`src/rtl/ac_ser_tx_if.sv`:
```
// Accumulator read-out bus: parallel load handshake on one side, serial frame on the other.
// The master drives the load side and the slave transmits the serial frame.
interface ac_ser_tx_if #(
    parameter int WIDTH = 16
);
    logic             acclr;
    logic             ld_req;
    logic [WIDTH-1:0] acin;
    logic             ld_ack;
    logic             sout;
    logic             sframe;
    logic             done;

    modport master (
        output acclr, ld_req, acin,
        input  ld_ack, sout, sframe, done
    );

    modport slave (
        input  acclr, ld_req, acin,
        output ld_ack, sout, sframe, done
    );
endinterface

```
`src/rtl/ac_ser_tx.sv`:
```
// Parallel-to-serial transmitter for the accumulator word: one word per handshake,
// shifted out one bit per clock with an optional trailing parity bit and a done pulse.
module ac_ser_tx #(
    parameter int WIDTH     = 16,
    parameter int LSB_FIRST = 1,
    parameter int PARITY    = 0
) (
    input  logic        clk,
    input  logic        rst_n,
    ac_ser_tx_if.slave  bus
);
    localparam int CNT_W = (WIDTH > 2) ? $clog2(WIDTH) : 1;
    localparam logic [CNT_W-1:0] LAST_BIT = CNT_W'(WIDTH - 1);

    typedef enum logic [1:0] {
        IDLE  = 2'd0,
        SHIFT = 2'd1,
        PAR   = 2'd2,
        DONE  = 2'd3
    } state_t;

    state_t           state, state_nxt;
    logic [WIDTH-1:0] shreg, shreg_nxt;
    logic [CNT_W-1:0] bitcnt, bitcnt_nxt;
    logic             par, par_nxt;
    logic             out_bit;

    assign out_bit = (LSB_FIRST != 0) ? shreg[0] : shreg[WIDTH-1];

    always_ff @(posedge clk or negedge rst_n) begin
        if (!rst_n) begin
            state  <= IDLE;
            shreg  <= '0;
            bitcnt <= '0;
            par    <= 1'b0;
        end else begin
            state  <= state_nxt;
            shreg  <= shreg_nxt;
            bitcnt <= bitcnt_nxt;
            par    <= par_nxt;
        end
    end

    // acclr overrides everything; the counter is cleared on exit from SHIFT so it never wraps
    always_comb begin
        state_nxt  = state;
        shreg_nxt  = shreg;
        bitcnt_nxt = bitcnt;
        par_nxt    = par;
        if (bus.acclr) begin
            state_nxt  = IDLE;
            shreg_nxt  = '0;
            bitcnt_nxt = '0;
            par_nxt    = 1'b0;
        end else begin
            case (state)
                IDLE: begin
                    if (bus.ld_req) begin
                        shreg_nxt  = bus.acin;
                        bitcnt_nxt = '0;
                        par_nxt    = (PARITY == 2);
                        state_nxt  = SHIFT;
                    end
                end
                SHIFT: begin
                    if (LSB_FIRST != 0) begin
                        shreg_nxt = {1'b0, shreg[WIDTH-1:1]};
                    end else begin
                        shreg_nxt = {shreg[WIDTH-2:0], 1'b0};
                    end
                    par_nxt    = par ^ out_bit;
                    bitcnt_nxt = bitcnt + 1'b1;
                    if (bitcnt == LAST_BIT) begin
                        bitcnt_nxt = '0;
                        state_nxt  = (PARITY != 0) ? PAR : DONE;
                    end
                end
                PAR: begin
                    state_nxt = DONE;
                end
                DONE: begin
                    state_nxt = IDLE;
                end
                default: begin
                    state_nxt = IDLE;
                end
            endcase
        end
    end

    always_comb begin
        bus.sout   = 1'b0;
        bus.sframe = 1'b0;
        bus.done   = 1'b0;
        bus.ld_ack = 1'b0;
        case (state)
            IDLE:  bus.ld_ack = 1'b1;
            SHIFT: begin
                bus.sout   = out_bit;
                bus.sframe = 1'b1;
            end
            PAR: begin
                bus.sout   = par;
                bus.sframe = 1'b1;
            end
            DONE:  bus.done = 1'b1;
            default: bus.ld_ack = 1'b0;
        endcase
    end
endmodule

```
`src/flat_wrapper.sv`:
```
// flat-port wrapper written by rule: the top's interface ports become plain ports
module ac_ser_tx_flat 
#(
    parameter int WIDTH     = 16,
    parameter int LSB_FIRST = 1,
    parameter int PARITY    = 0
)
  (clk, rst_n, bus_acclr, bus_ld_req, bus_acin, bus_ld_ack, bus_sout, bus_sframe, bus_done);
  ac_ser_tx_if #(.WIDTH(WIDTH)) bus_i ();
  input  logic clk;
  input  logic rst_n;
  input wire logic [$bits(bus_i.acclr)-1:0] bus_acclr;
  input wire logic [$bits(bus_i.ld_req)-1:0] bus_ld_req;
  input wire logic [$bits(bus_i.acin)-1:0] bus_acin;
  output wire logic [$bits(bus_i.ld_ack)-1:0] bus_ld_ack;
  output wire logic [$bits(bus_i.sout)-1:0] bus_sout;
  output wire logic [$bits(bus_i.sframe)-1:0] bus_sframe;
  output wire logic [$bits(bus_i.done)-1:0] bus_done;
  assign bus_i.acclr = bus_acclr;
  assign bus_i.ld_req = bus_ld_req;
  assign bus_i.acin = bus_acin;
  assign bus_ld_ack = bus_i.ld_ack;
  assign bus_sout = bus_i.sout;
  assign bus_sframe = bus_i.sframe;
  assign bus_done = bus_i.done;
  ac_ser_tx #(.WIDTH(WIDTH), .LSB_FIRST(LSB_FIRST), .PARITY(PARITY)) u_core (.clk(clk), .rst_n(rst_n), .bus(bus_i));
endmodule
```
`config.mk`:
```
export PLATFORM = ihp-sg13g2
export DESIGN_NAME = ac_ser_tx_flat
export DESIGN_NICKNAME = d
export VERILOG_FILES = /design/src/rtl/ac_ser_tx_if.sv /design/src/rtl/ac_ser_tx.sv /design/src/flat_wrapper.sv
export SDC_FILE = /design/constraint.sdc
export NUM_CORES = 1
export LEC_CHECK = 0
export ABC_AREA = 1
export CAP_MARGIN = 5
export CORE_AREA = 18 18 81 84
export CTS_BUF_LIST = sg13g2_buf_8
export DETAILED_ROUTE_END_ITERATION = 7
export DIE_AREA = 0 0 99 102
export DONT_BUFFER_PORTS = 1
export PLACE_DENSITY = 0.84
export SYNTH_ARGS = -nofsm -noshare
export SYNTH_HDL_FRONTEND = slang
export SYNTH_SLANG_ARGS = --single-unit
```
`constraint.sdc`:
```
create_clock -name clk -period 2.05 [get_ports clk]
set_input_delay 0.41 -clock clk [delete_from_list [all_inputs] [get_ports clk]]
set_output_delay 0.41 -clock clk [all_outputs]
set_load 0.005 [all_outputs]
```
Word-level counts from Yosys, hierarchy flattened
Index checks and enable logic that the tools add are counted.

word-level totals
  register bits after elaboration = 23
  input port bits = 20
  output and inout bits = 4

operators by class
  add/sub/neg operators = 1
  eq/ne operators = 6
  mux-type cells = 18
  bitwise logic cells = 1
  reduce and logical (&&, ||, !) cells = 5

operator list
  operator                                                                 count
  16-bit two-way mux                                                       2
  16-bit case mux with 2 select lines                                      1
  4-bit two-way mux                                                        3
  2-bit case mux with 4 select lines                                       1
  4-bit case mux with 2 select lines                                       1
  2-bit two-way mux                                                        3
  1-bit two-way mux                                                        5
  4-bit by 1-bit adder with 4-bit output, second input constant            1
  2-bit == test, second input constant                                     2
  4-bit == test, second input constant                                     1
  1-bit case mux with 2 select lines                                       2
  2-bit AND reduction                                                      2
  3-bit by 2-bit inequality test with 1-bit output, second input constant  1
  3-bit inequality test, second input constant                             1
  3-bit nonzero test                                                       1
  2-bit by 1-bit == test with 1-bit output, second input constant          1
  2-bit zero test                                                          1
  2-bit OR reduction                                                       1
  1-bit bitwise XOR                                                        1

Depth between registers and ports, before layout
Gate-level depths: netlist of the first run.

  depth after elaboration = 4
  mapped depth = 7
  depth with buffers taken out = 6

Worst setup path after synthesis of the first run
OpenSTA, ideal clock, no wires.

  kind = reg-to-output
  from = register u_core.state[1]
  to = output port bus_sout
  arrival = 605 ps
  setup slack = 1035 ps
  cell stages (with the launch flop) = 5
  path buffers = 1
  path through = dfrbpq_1 > inv_4 > nand2_2 > buf_2 > o21ai_1

on the way
  cells in the longest elaborated chain, start to end = 2

ends and longest elaborated chain
  what                                                                              line                text
  from (decl)                                                                       ac_ser_tx.sv:22     state_t state, state_nxt;
  from (signal assigned)                                                            ac_ser_tx.sv:37     state <= state_nxt;
  2-bit == test / 2-bit by 1-bit == test with 1-bit output (equally long branches)  ac_ser_tx.sv:96     case (state)
  1-bit case mux with 2 select lines (*)                                            ac_ser_tx.sv:96
  to (decl)                                                                         flat_wrapper.sv:16  output wire logic [$bits(bus_i.sout)-1:0] bus_sout;

Mark *: on every way between the ends. The rest lies on a longest branch, timed or not.

Worst setup path in the final report of the first run
Same ends and word-level chain as after synthesis.

==> summary.txt, run 1 <==
RR Endpoint: u_core.shreg[4]$_DFFE_PN0P_
site row count: 17
# setup viols final: 0
unrepaired setup endpoints after global routing: false
status: finished, final reports clean
TritonCTS clock tree: built
fmax: 0.790 GHz
Port Buffers: 0
worst slew pin tran: 0.382 ns
DRT iter0 DRCs: 55
Finished Cell Area: 2500 sq um
Post-CTS Hold Buffers: 0
initial antenna violation count: 0
worst-case clock buffer depth: 2
max-fanout violation count: 0
endpoints failing hold: 0
largest net degree at the start of global routing: 24
first-pass GRT wire length: 6680 microns
wire per inst: 22.2 microns
Seq/Total Area, Yosys: 0.461
final number of max-transition violations: 0
grt total ovfl: 0
Die Height: 102 microns
Max H-tree Level: 2
worst r2r path cells: 5
max_slew headroom: 0.848
Final period util: 0.617
Synth cell types: 20
CP max-delay cell: dfrbpq_1
Critical Path Source Type: flop
total number of vias: 1,076
cell taking the most area after synthesis: dfrbpq_1
Worst path depth: 4
Total GRT Usage: 0.0623
Critical Path Sink Type: primary output
top cell type's share of synthesized area: 0.461
drt via density: 5.98
FF+latch count, synth: 23
Final min period: 1.27 ns
setup ws final: 0.784 ns
number of global-route vias before repair: 1,090
crit-path leading delay family: flip-flops
PwrDens: 456 nW/um^2
crit-path max FO: 7
worst skew pair latency: 0.14 ns
clk sink count: 23
Area Growth Syn to Fin: 2.08%
post-CTS setup buffer count: 0
DRC viols: 0
Data required, critical path: 1.64 ns
Min-Delay Path Class: flop to flop
CP bufs+invs: 2
clock skew: 0.00149 ns
fillcell total: 212
Pleak: 106 nW
Pre-antenna DRT Iters: 4
critical-path cell list: inv_4 -> nand2_2 -> buf_1 -> o21ai_1
Critical Path AT: 0.86 ns
nets@finish: 201
synth top area cells: dfrbpq_1 (46%), nand2_1 (20%), nand3_1 (13%)
master cell of the clock root buffer: buf_8
flop2flop setup slack: 0.83 ns
Place WS: 0.710 ns
I/O pin count: 24
clk slew on worst S/H paths: 0.03 ns
Critical Path Sink: bus_sout
Peak VDD IR: 8280 uV
Syn Inst Count: 171
total CTS buffers: 5
post-synthesis net count: 191
antenna viol nets, final: 0
mapped cell area: 2450 sq um
mean post-synth cell area: 14.3 sq um
number of inserted diodes: 0
final wirelength: 4000 microns
DP Area: 2370 sq um
Ys Warns: 1
post-DP HPWL: 3110 microns
Worst Setup Path Type: flop to primary output
CORE AREA: 4010 sq um
post-cts resize count: 0
Die W: 99 microns
Max stage delay on crit path: 0.26 ns
GPL Wtd Cong: 0.475
reg2reg start: u_core.state[1]$_DFFE_PN0P_
Max Cap Violations: 0
CP Launch Point: u_core.state[1]$_DFFE_PN0P_
Initial Util: 0.610
setup TNS: 0 ns
die area: 10,100 sq um
well tap count: 0
share of cells above drive strength 1: 0.128
[registers in the layout, summed over array words and instances (netlist names)]
name	flops
u_core.shreg	16
u_core.bitcnt	4
u_core.state	2
u_core.par	1
[metal layers]
metal   wire (microns)  up-vias  GRT usage
Metal1               -      583          -
Metal2            2140      470      0.159
Metal3            1730       23     0.0959
Metal4             123        0          0
Metal5               0        -          0
[power by group]
part,switching (mW),total (mW),internal (mW)
Combinational,0.0770,0.123,0.0459
Clock,0.111,0.292,0.181
Sequential,0.0352,0.724,0.689
[synthesized netlist by cell type (all sizes together)]
cell type and n:
dfrbpq 23, nor2 6, nor3 1, inv 9, nand3 34, a21oi 3
nand2 78, o21ai 2, buf 9, nor2b 1, xor2 3, nand2b 1
a22oi 1
[worst min-delay path by stage]
stage,cells past startpoint,from,slack (ns),end
2_1_floorplan,2,u_core.bitcnt[2]$_DFFE_PN0P_,0.26,u_core.bitcnt[2]$_DFFE_PN0P_
3_3_place_gp,2,u_core.bitcnt[2]$_DFFE_PN0P_,0.27,u_core.bitcnt[2]$_DFFE_PN0P_
3_5_place_dp,2,u_core.shreg[13]$_DFFE_PN0P_,0.29,u_core.shreg[13]$_DFFE_PN0P_
4_1_cts,2,u_core.shreg[9]$_DFFE_PN0P_,0.30,u_core.shreg[9]$_DFFE_PN0P_
5_1_grt,2,u_core.shreg[11]$_DFFE_PN0P_,0.31,u_core.shreg[11]$_DFFE_PN0P_
6_report,2,u_core.shreg[9]$_DFFE_PN0P_,0.29,u_core.shreg[9]$_DFFE_PN0P_
[tightest hold or removal path: stages, from the launching register on]
cell      delay (ns)
dfrbpq_1        0.18
nand2_2         0.04
nand2_1         0.04
[kinds of logic after synthesis]
logic type,Yosys count,synth area share
simple gates,121,0.410
flops,23,0.461
buf+inv,18,0.0883
xor+xnor,3,0.0178
compound gates,6,0.0230
[layout make-up]
cell class	count	area [sq um]	share of cell area
flip-flops and latches	23	1130	0.451
multi-input cells	130	1100	0.442
clock buffers	5	118	0.0472
repair buffers	12	87.1	0.0349
inverters	9	56.2	0.0225
clock inverters	1	5.44	0.00218
[placed cells by master (no fill, tap or decap)]
cell type / netlist / layout
nand2b_1: 1 / 1
nand3_1: 34 / 34
nand2_1: 66 / 66
a22oi_1: 1 / 1
a21oi_1: 3 / 3
o21ai_1: 2 / 2
nor2b_2: 1 / 1
inv_2: 1 / 1
nor3_1: 1 / 1
buf_1: 1 / 12
xor2_1: 3 / 3
inv_1: 7 / 8
inv_4: 1 / 1
nand2_2: 12 / 12
nor2_1: 3 / 3
nor2_2: 3 / 3
dfrbpq_1: 23 / 23
buf_8: 3 / 5
[through the flow]
stage	power [mW]	util	hold WS, ns	cells
floorplan	0.840	-	0.261	171
global route	1.19	0.623	0.312	180
detailed placement	0.852	0.592	0.288	174
CTS	1.15	0.623	0.296	180
global placement	0.844	0.592	0.271	174
finish	1.14	0.623	0.290	180
No activity file was read; power rests on OpenSTA's default activity.
==> run 2, diff against run 1 <==
--- a/config.mk
+++ b/config.mk
@@ -7,10 +7,9 @@
 export LEC_CHECK = 0
 export ABC_AREA = 1
 export CAP_MARGIN = 5
-export CORE_AREA = 18 18 81 84
+export CORE_UTILIZATION = 63
 export CTS_BUF_LIST = sg13g2_buf_8
 export DETAILED_ROUTE_END_ITERATION = 7
-export DIE_AREA = 0 0 99 102
 export DONT_BUFFER_PORTS = 1
 export PLACE_DENSITY = 0.84
 export SYNTH_ARGS = -nofsm -noshare
==> constraint.sdc (replaced) <==
create_clock -name clk -period 1.2 [get_ports clk]
set_input_delay 0.24 -clock clk [delete_from_list [all_inputs] [get_ports clk]]
set_output_delay 0.24 -clock clk [all_outputs]
set_load 0.005 [all_outputs]
==> run 2 against run 1 <==
  * Sequential power increased by 71%
  * Power increased by 72%
  * Clock power up 71%
  * Die area fell by 6.2%
  * Wire length rose by 1.9%
  * Non-clock buffer count grew 2
  * Core utilization increased by 5.7 points
  * Worst setup slack got worse by 0.68 ns
  * Critical path type is now flop to flop
  * Design area is 2.0% higher
  * First-iteration DRC count unchanged
  * Clock skew is essentially flat
  * Register-to-register slack worse by 0.72 ns
==> summary.txt, run 2 (same netlist as run 1, synthesis figures left out) <==
post-CTS setup buffer count: 0 (unchanged)
Total GRT Usage: 0.0691 (+0.00686)
master cell of the clock root buffer: buf_8
initial antenna violation count: 0 (unchanged)
Metal3 wire length: 1780 microns (+2.7%)
Max Cap Violations: 0 (unchanged)
number of inserted diodes: 0 (unchanged)
total number of vias: 1,115 (+3.6%)
Non-Filler Instances: 182 (+1.1%)
Critical Path Sink Type: flop
endpoints failing hold: 0 (unchanged)
final core utilization: 0.680 (+0.0571)
well tap count: 0 (unchanged)
Place WS: 0.112 ns (-0.598 ns)
sequential share of power: 0.629 (-0.007)
max reg flops: 16 (unchanged)
CP max-delay cell: dfrbpq_1
Initial Util: 0.653 (+0.0431)
unrepaired setup endpoints after global routing: false
I/O pin count: 24 (unchanged)
Area Growth Syn to Fin: 4.08%
Critical Path Source Type: flop
clk sink count: 23 (unchanged)
largest net degree at the start of global routing: 24 (unchanged)
Sw Share: 0.197 (+0.00110)
die area: 9470 sq um (-6.2%)
clock skew: 0.00156 ns (+0.0000759 ns)
commonest cells after routing, fill and taps aside: nand2_1 (66), nand3_1 (34), dfrbpq_1 (23), nand2_2 (12), buf_1 (11)
CORE AREA: 3740 sq um (-6.6%)
nets@finish: 203 (+1.0%)
GPL Wtd Cong: 0.478 (+0.69%)
Top Registers: u_core.shreg (16), u_core.bitcnt (4), u_core.state (2)
Most common cell on crit path: nand2_1
RR Endpoint: u_core.shreg[4]$_DFFE_PN0P_
worst hold slack: 0.194 ns (-0.0969 ns)
DRT iter0 DRCs: 55 (unchanged)
Max stage delay on crit path: 0.28 ns (+0.02 ns)
flop2flop setup slack: 0.11 ns (-0.72 ns)
Die Height: 97.3 microns (-4.6%)
setup TNS: 0 ns (unchanged)
internal power: 1.58 mW (+72%)
final number of max-transition violations: 0 (unchanged)
setup ws final: 0.108 ns (-0.677 ns)
number of global-route vias before repair: 1,126 (+3.3%)
crit-path leading delay family: flip-flops
status: finished, final reports clean
reg2reg start: u_core.state[1]$_DFFE_PN0P_
Metal4 WL: 189 microns (+54%)
grt total ovfl: 0 (unchanged)
max_slew headroom: 0.907 (+0.0598)
DRC viols: 0 (unchanged)
drt via density: 6.13 (+2.5%)
worst-case clock buffer depth: 2 (unchanged)
NetSw: 0.387 mW (+73%)
Pleak: 88.1 nW (-17%)
worst r2r path cells: 5 (unchanged)
TritonCTS clock tree: built
fmax: 0.916 GHz
# setup viols final: 0 (unchanged)
Placed Instances: 176 (+1.1%)
Worst path depth: 5 (+1)
Max H-tree Level: 2 (unchanged)
post-DP HPWL: 3070 microns (-1.2%)
share of cells above drive strength 1: 0.143 (+0.0151)
Port Buffers: 0 (unchanged)
Die W: 97.3 microns (-1.7%)
Min-Delay Path Class: input pin to async pin
crit-path max FO: 8 (+1)
Data required, critical path: 1.23 ns (-0.41 ns)
CP bufs+invs: 1 (-1)
most common cell after layout, fill and taps aside: nand2_1
Biggest register: u_core.shreg
clk slew on worst S/H paths: 0.03 ns (about the same)
Peak VDD IR: 2740 uV (-67%)
Final min period: 1.09 ns
Critical Path AT: 1.12 ns (+0.26 ns)
worst skew pair latency: 0.14 ns (about the same)
Pre-antenna DRT Iters: 4 (unchanged)
worst slew pin tran: 0.232 ns (-0.150 ns)
PwrDens: 771 nW/um^2 (+69%)
wire per inst: 22.4 microns (+0.73%)
antenna viol nets, final: 0 (unchanged)
max-fanout violation count: 0 (unchanged)
Final period util: 0.910
critical-path cell list: nor2_2 -> a22oi_1 -> buf_1 -> nand2_1 -> nand2_1
Metal2 wire length: 2100 microns (-1.9%)
first-pass GRT wire length: 6860 microns (+2.7%)
final wirelength: 4070 microns (+1.9%)
Comb power frac: 0.116 (+0.008)
Clk pwr share: 0.254 (-0.002)
total CTS buffers: 5 (unchanged)
Worst Setup Path Type: flop to flop
site row count: 16 (-1)
==> run 2: cell types whose count changed in the layout (fill, tap and decap cells not counted), sizes merged <==
cell / before / now
buf: 17 / 19
==> run 2: per-layer routing <==
metal,GRT usage,vias to the layer above,share of wire
Metal2,0.173,498,0.52
Metal3,0.106,30,0.44
Metal1,-,587,-
Metal4,0.00741,0,0.046
Metal5,0,-,0
==> run 2: stage by stage <==
stage	power, mW	instance area [sq um]
floorplan	1.43	2450
global placement	1.46	2420
detailed placement	1.47	2420
CTS	1.97	2540
global route	2.05	2550
finish	1.96	2550
==> run 2: repair_timing <==
item / CTS / global route
hold buffers: 0 / 0
endpoints found under the setup margin: 0 / 1
gates resized for setup: 0 / 1
==> run 2: power groups by stage <==
| stage | sequential, mW | clock [mW] | combinational (mW) |
|---|---|---|---|
| after floorplan | 1.23 | 0 | 0.205 |
| after global placement | 1.24 | 0 | 0.214 |
| after detailed placement | 1.24 | 0 | 0.228 |
| after CTS | 1.24 | 0.510 | 0.228 |
| after global routing | 1.25 | 0.541 | 0.260 |
| final | 1.24 | 0.500 | 0.228 |
==> run 2: cell type report <==
class	instances	area, sq um
multi-input cells	130	1100
inverters	9	56.2
repair buffers	14	136
clock buffers	5	118
flip-flops and latches	23	1130
fillers	189	1200
clock inverters	1	5.44
==> run 2: worst reg2reg max path, delay by kind of cell, from the launching register on <==
kind	cells	stage delay [ns]
buffers and inverters	1	0.23
AO/OA/AOI/OAI	1	0.22
flip-flops	1	0.28
AND/OR/NAND/NOR	3	0.24
==> run 2: worst max-delay path by stage <==
stage                           startpoint                           end  slack [ns]
2_1_floorplan  u_core.state[1]$_DFFE_PN0P_  u_core.shreg[10]$_DFFE_PN0P_        0.35
5_1_grt        u_core.state[1]$_DFFE_PN0P_   u_core.shreg[4]$_DFFE_PN0P_        0.02
4_1_cts        u_core.state[1]$_DFFE_PN0P_  u_core.shreg[15]$_DFFE_PN0P_        0.10
6_report       u_core.state[1]$_DFFE_PN0P_   u_core.shreg[4]$_DFFE_PN0P_        0.11
3_5_place_dp   u_core.state[1]$_DFFE_PN0P_  u_core.shreg[15]$_DFFE_PN0P_        0.11
3_3_place_gp   u_core.state[1]$_DFFE_PN0P_   u_core.shreg[4]$_DFFE_PN0P_        0.19
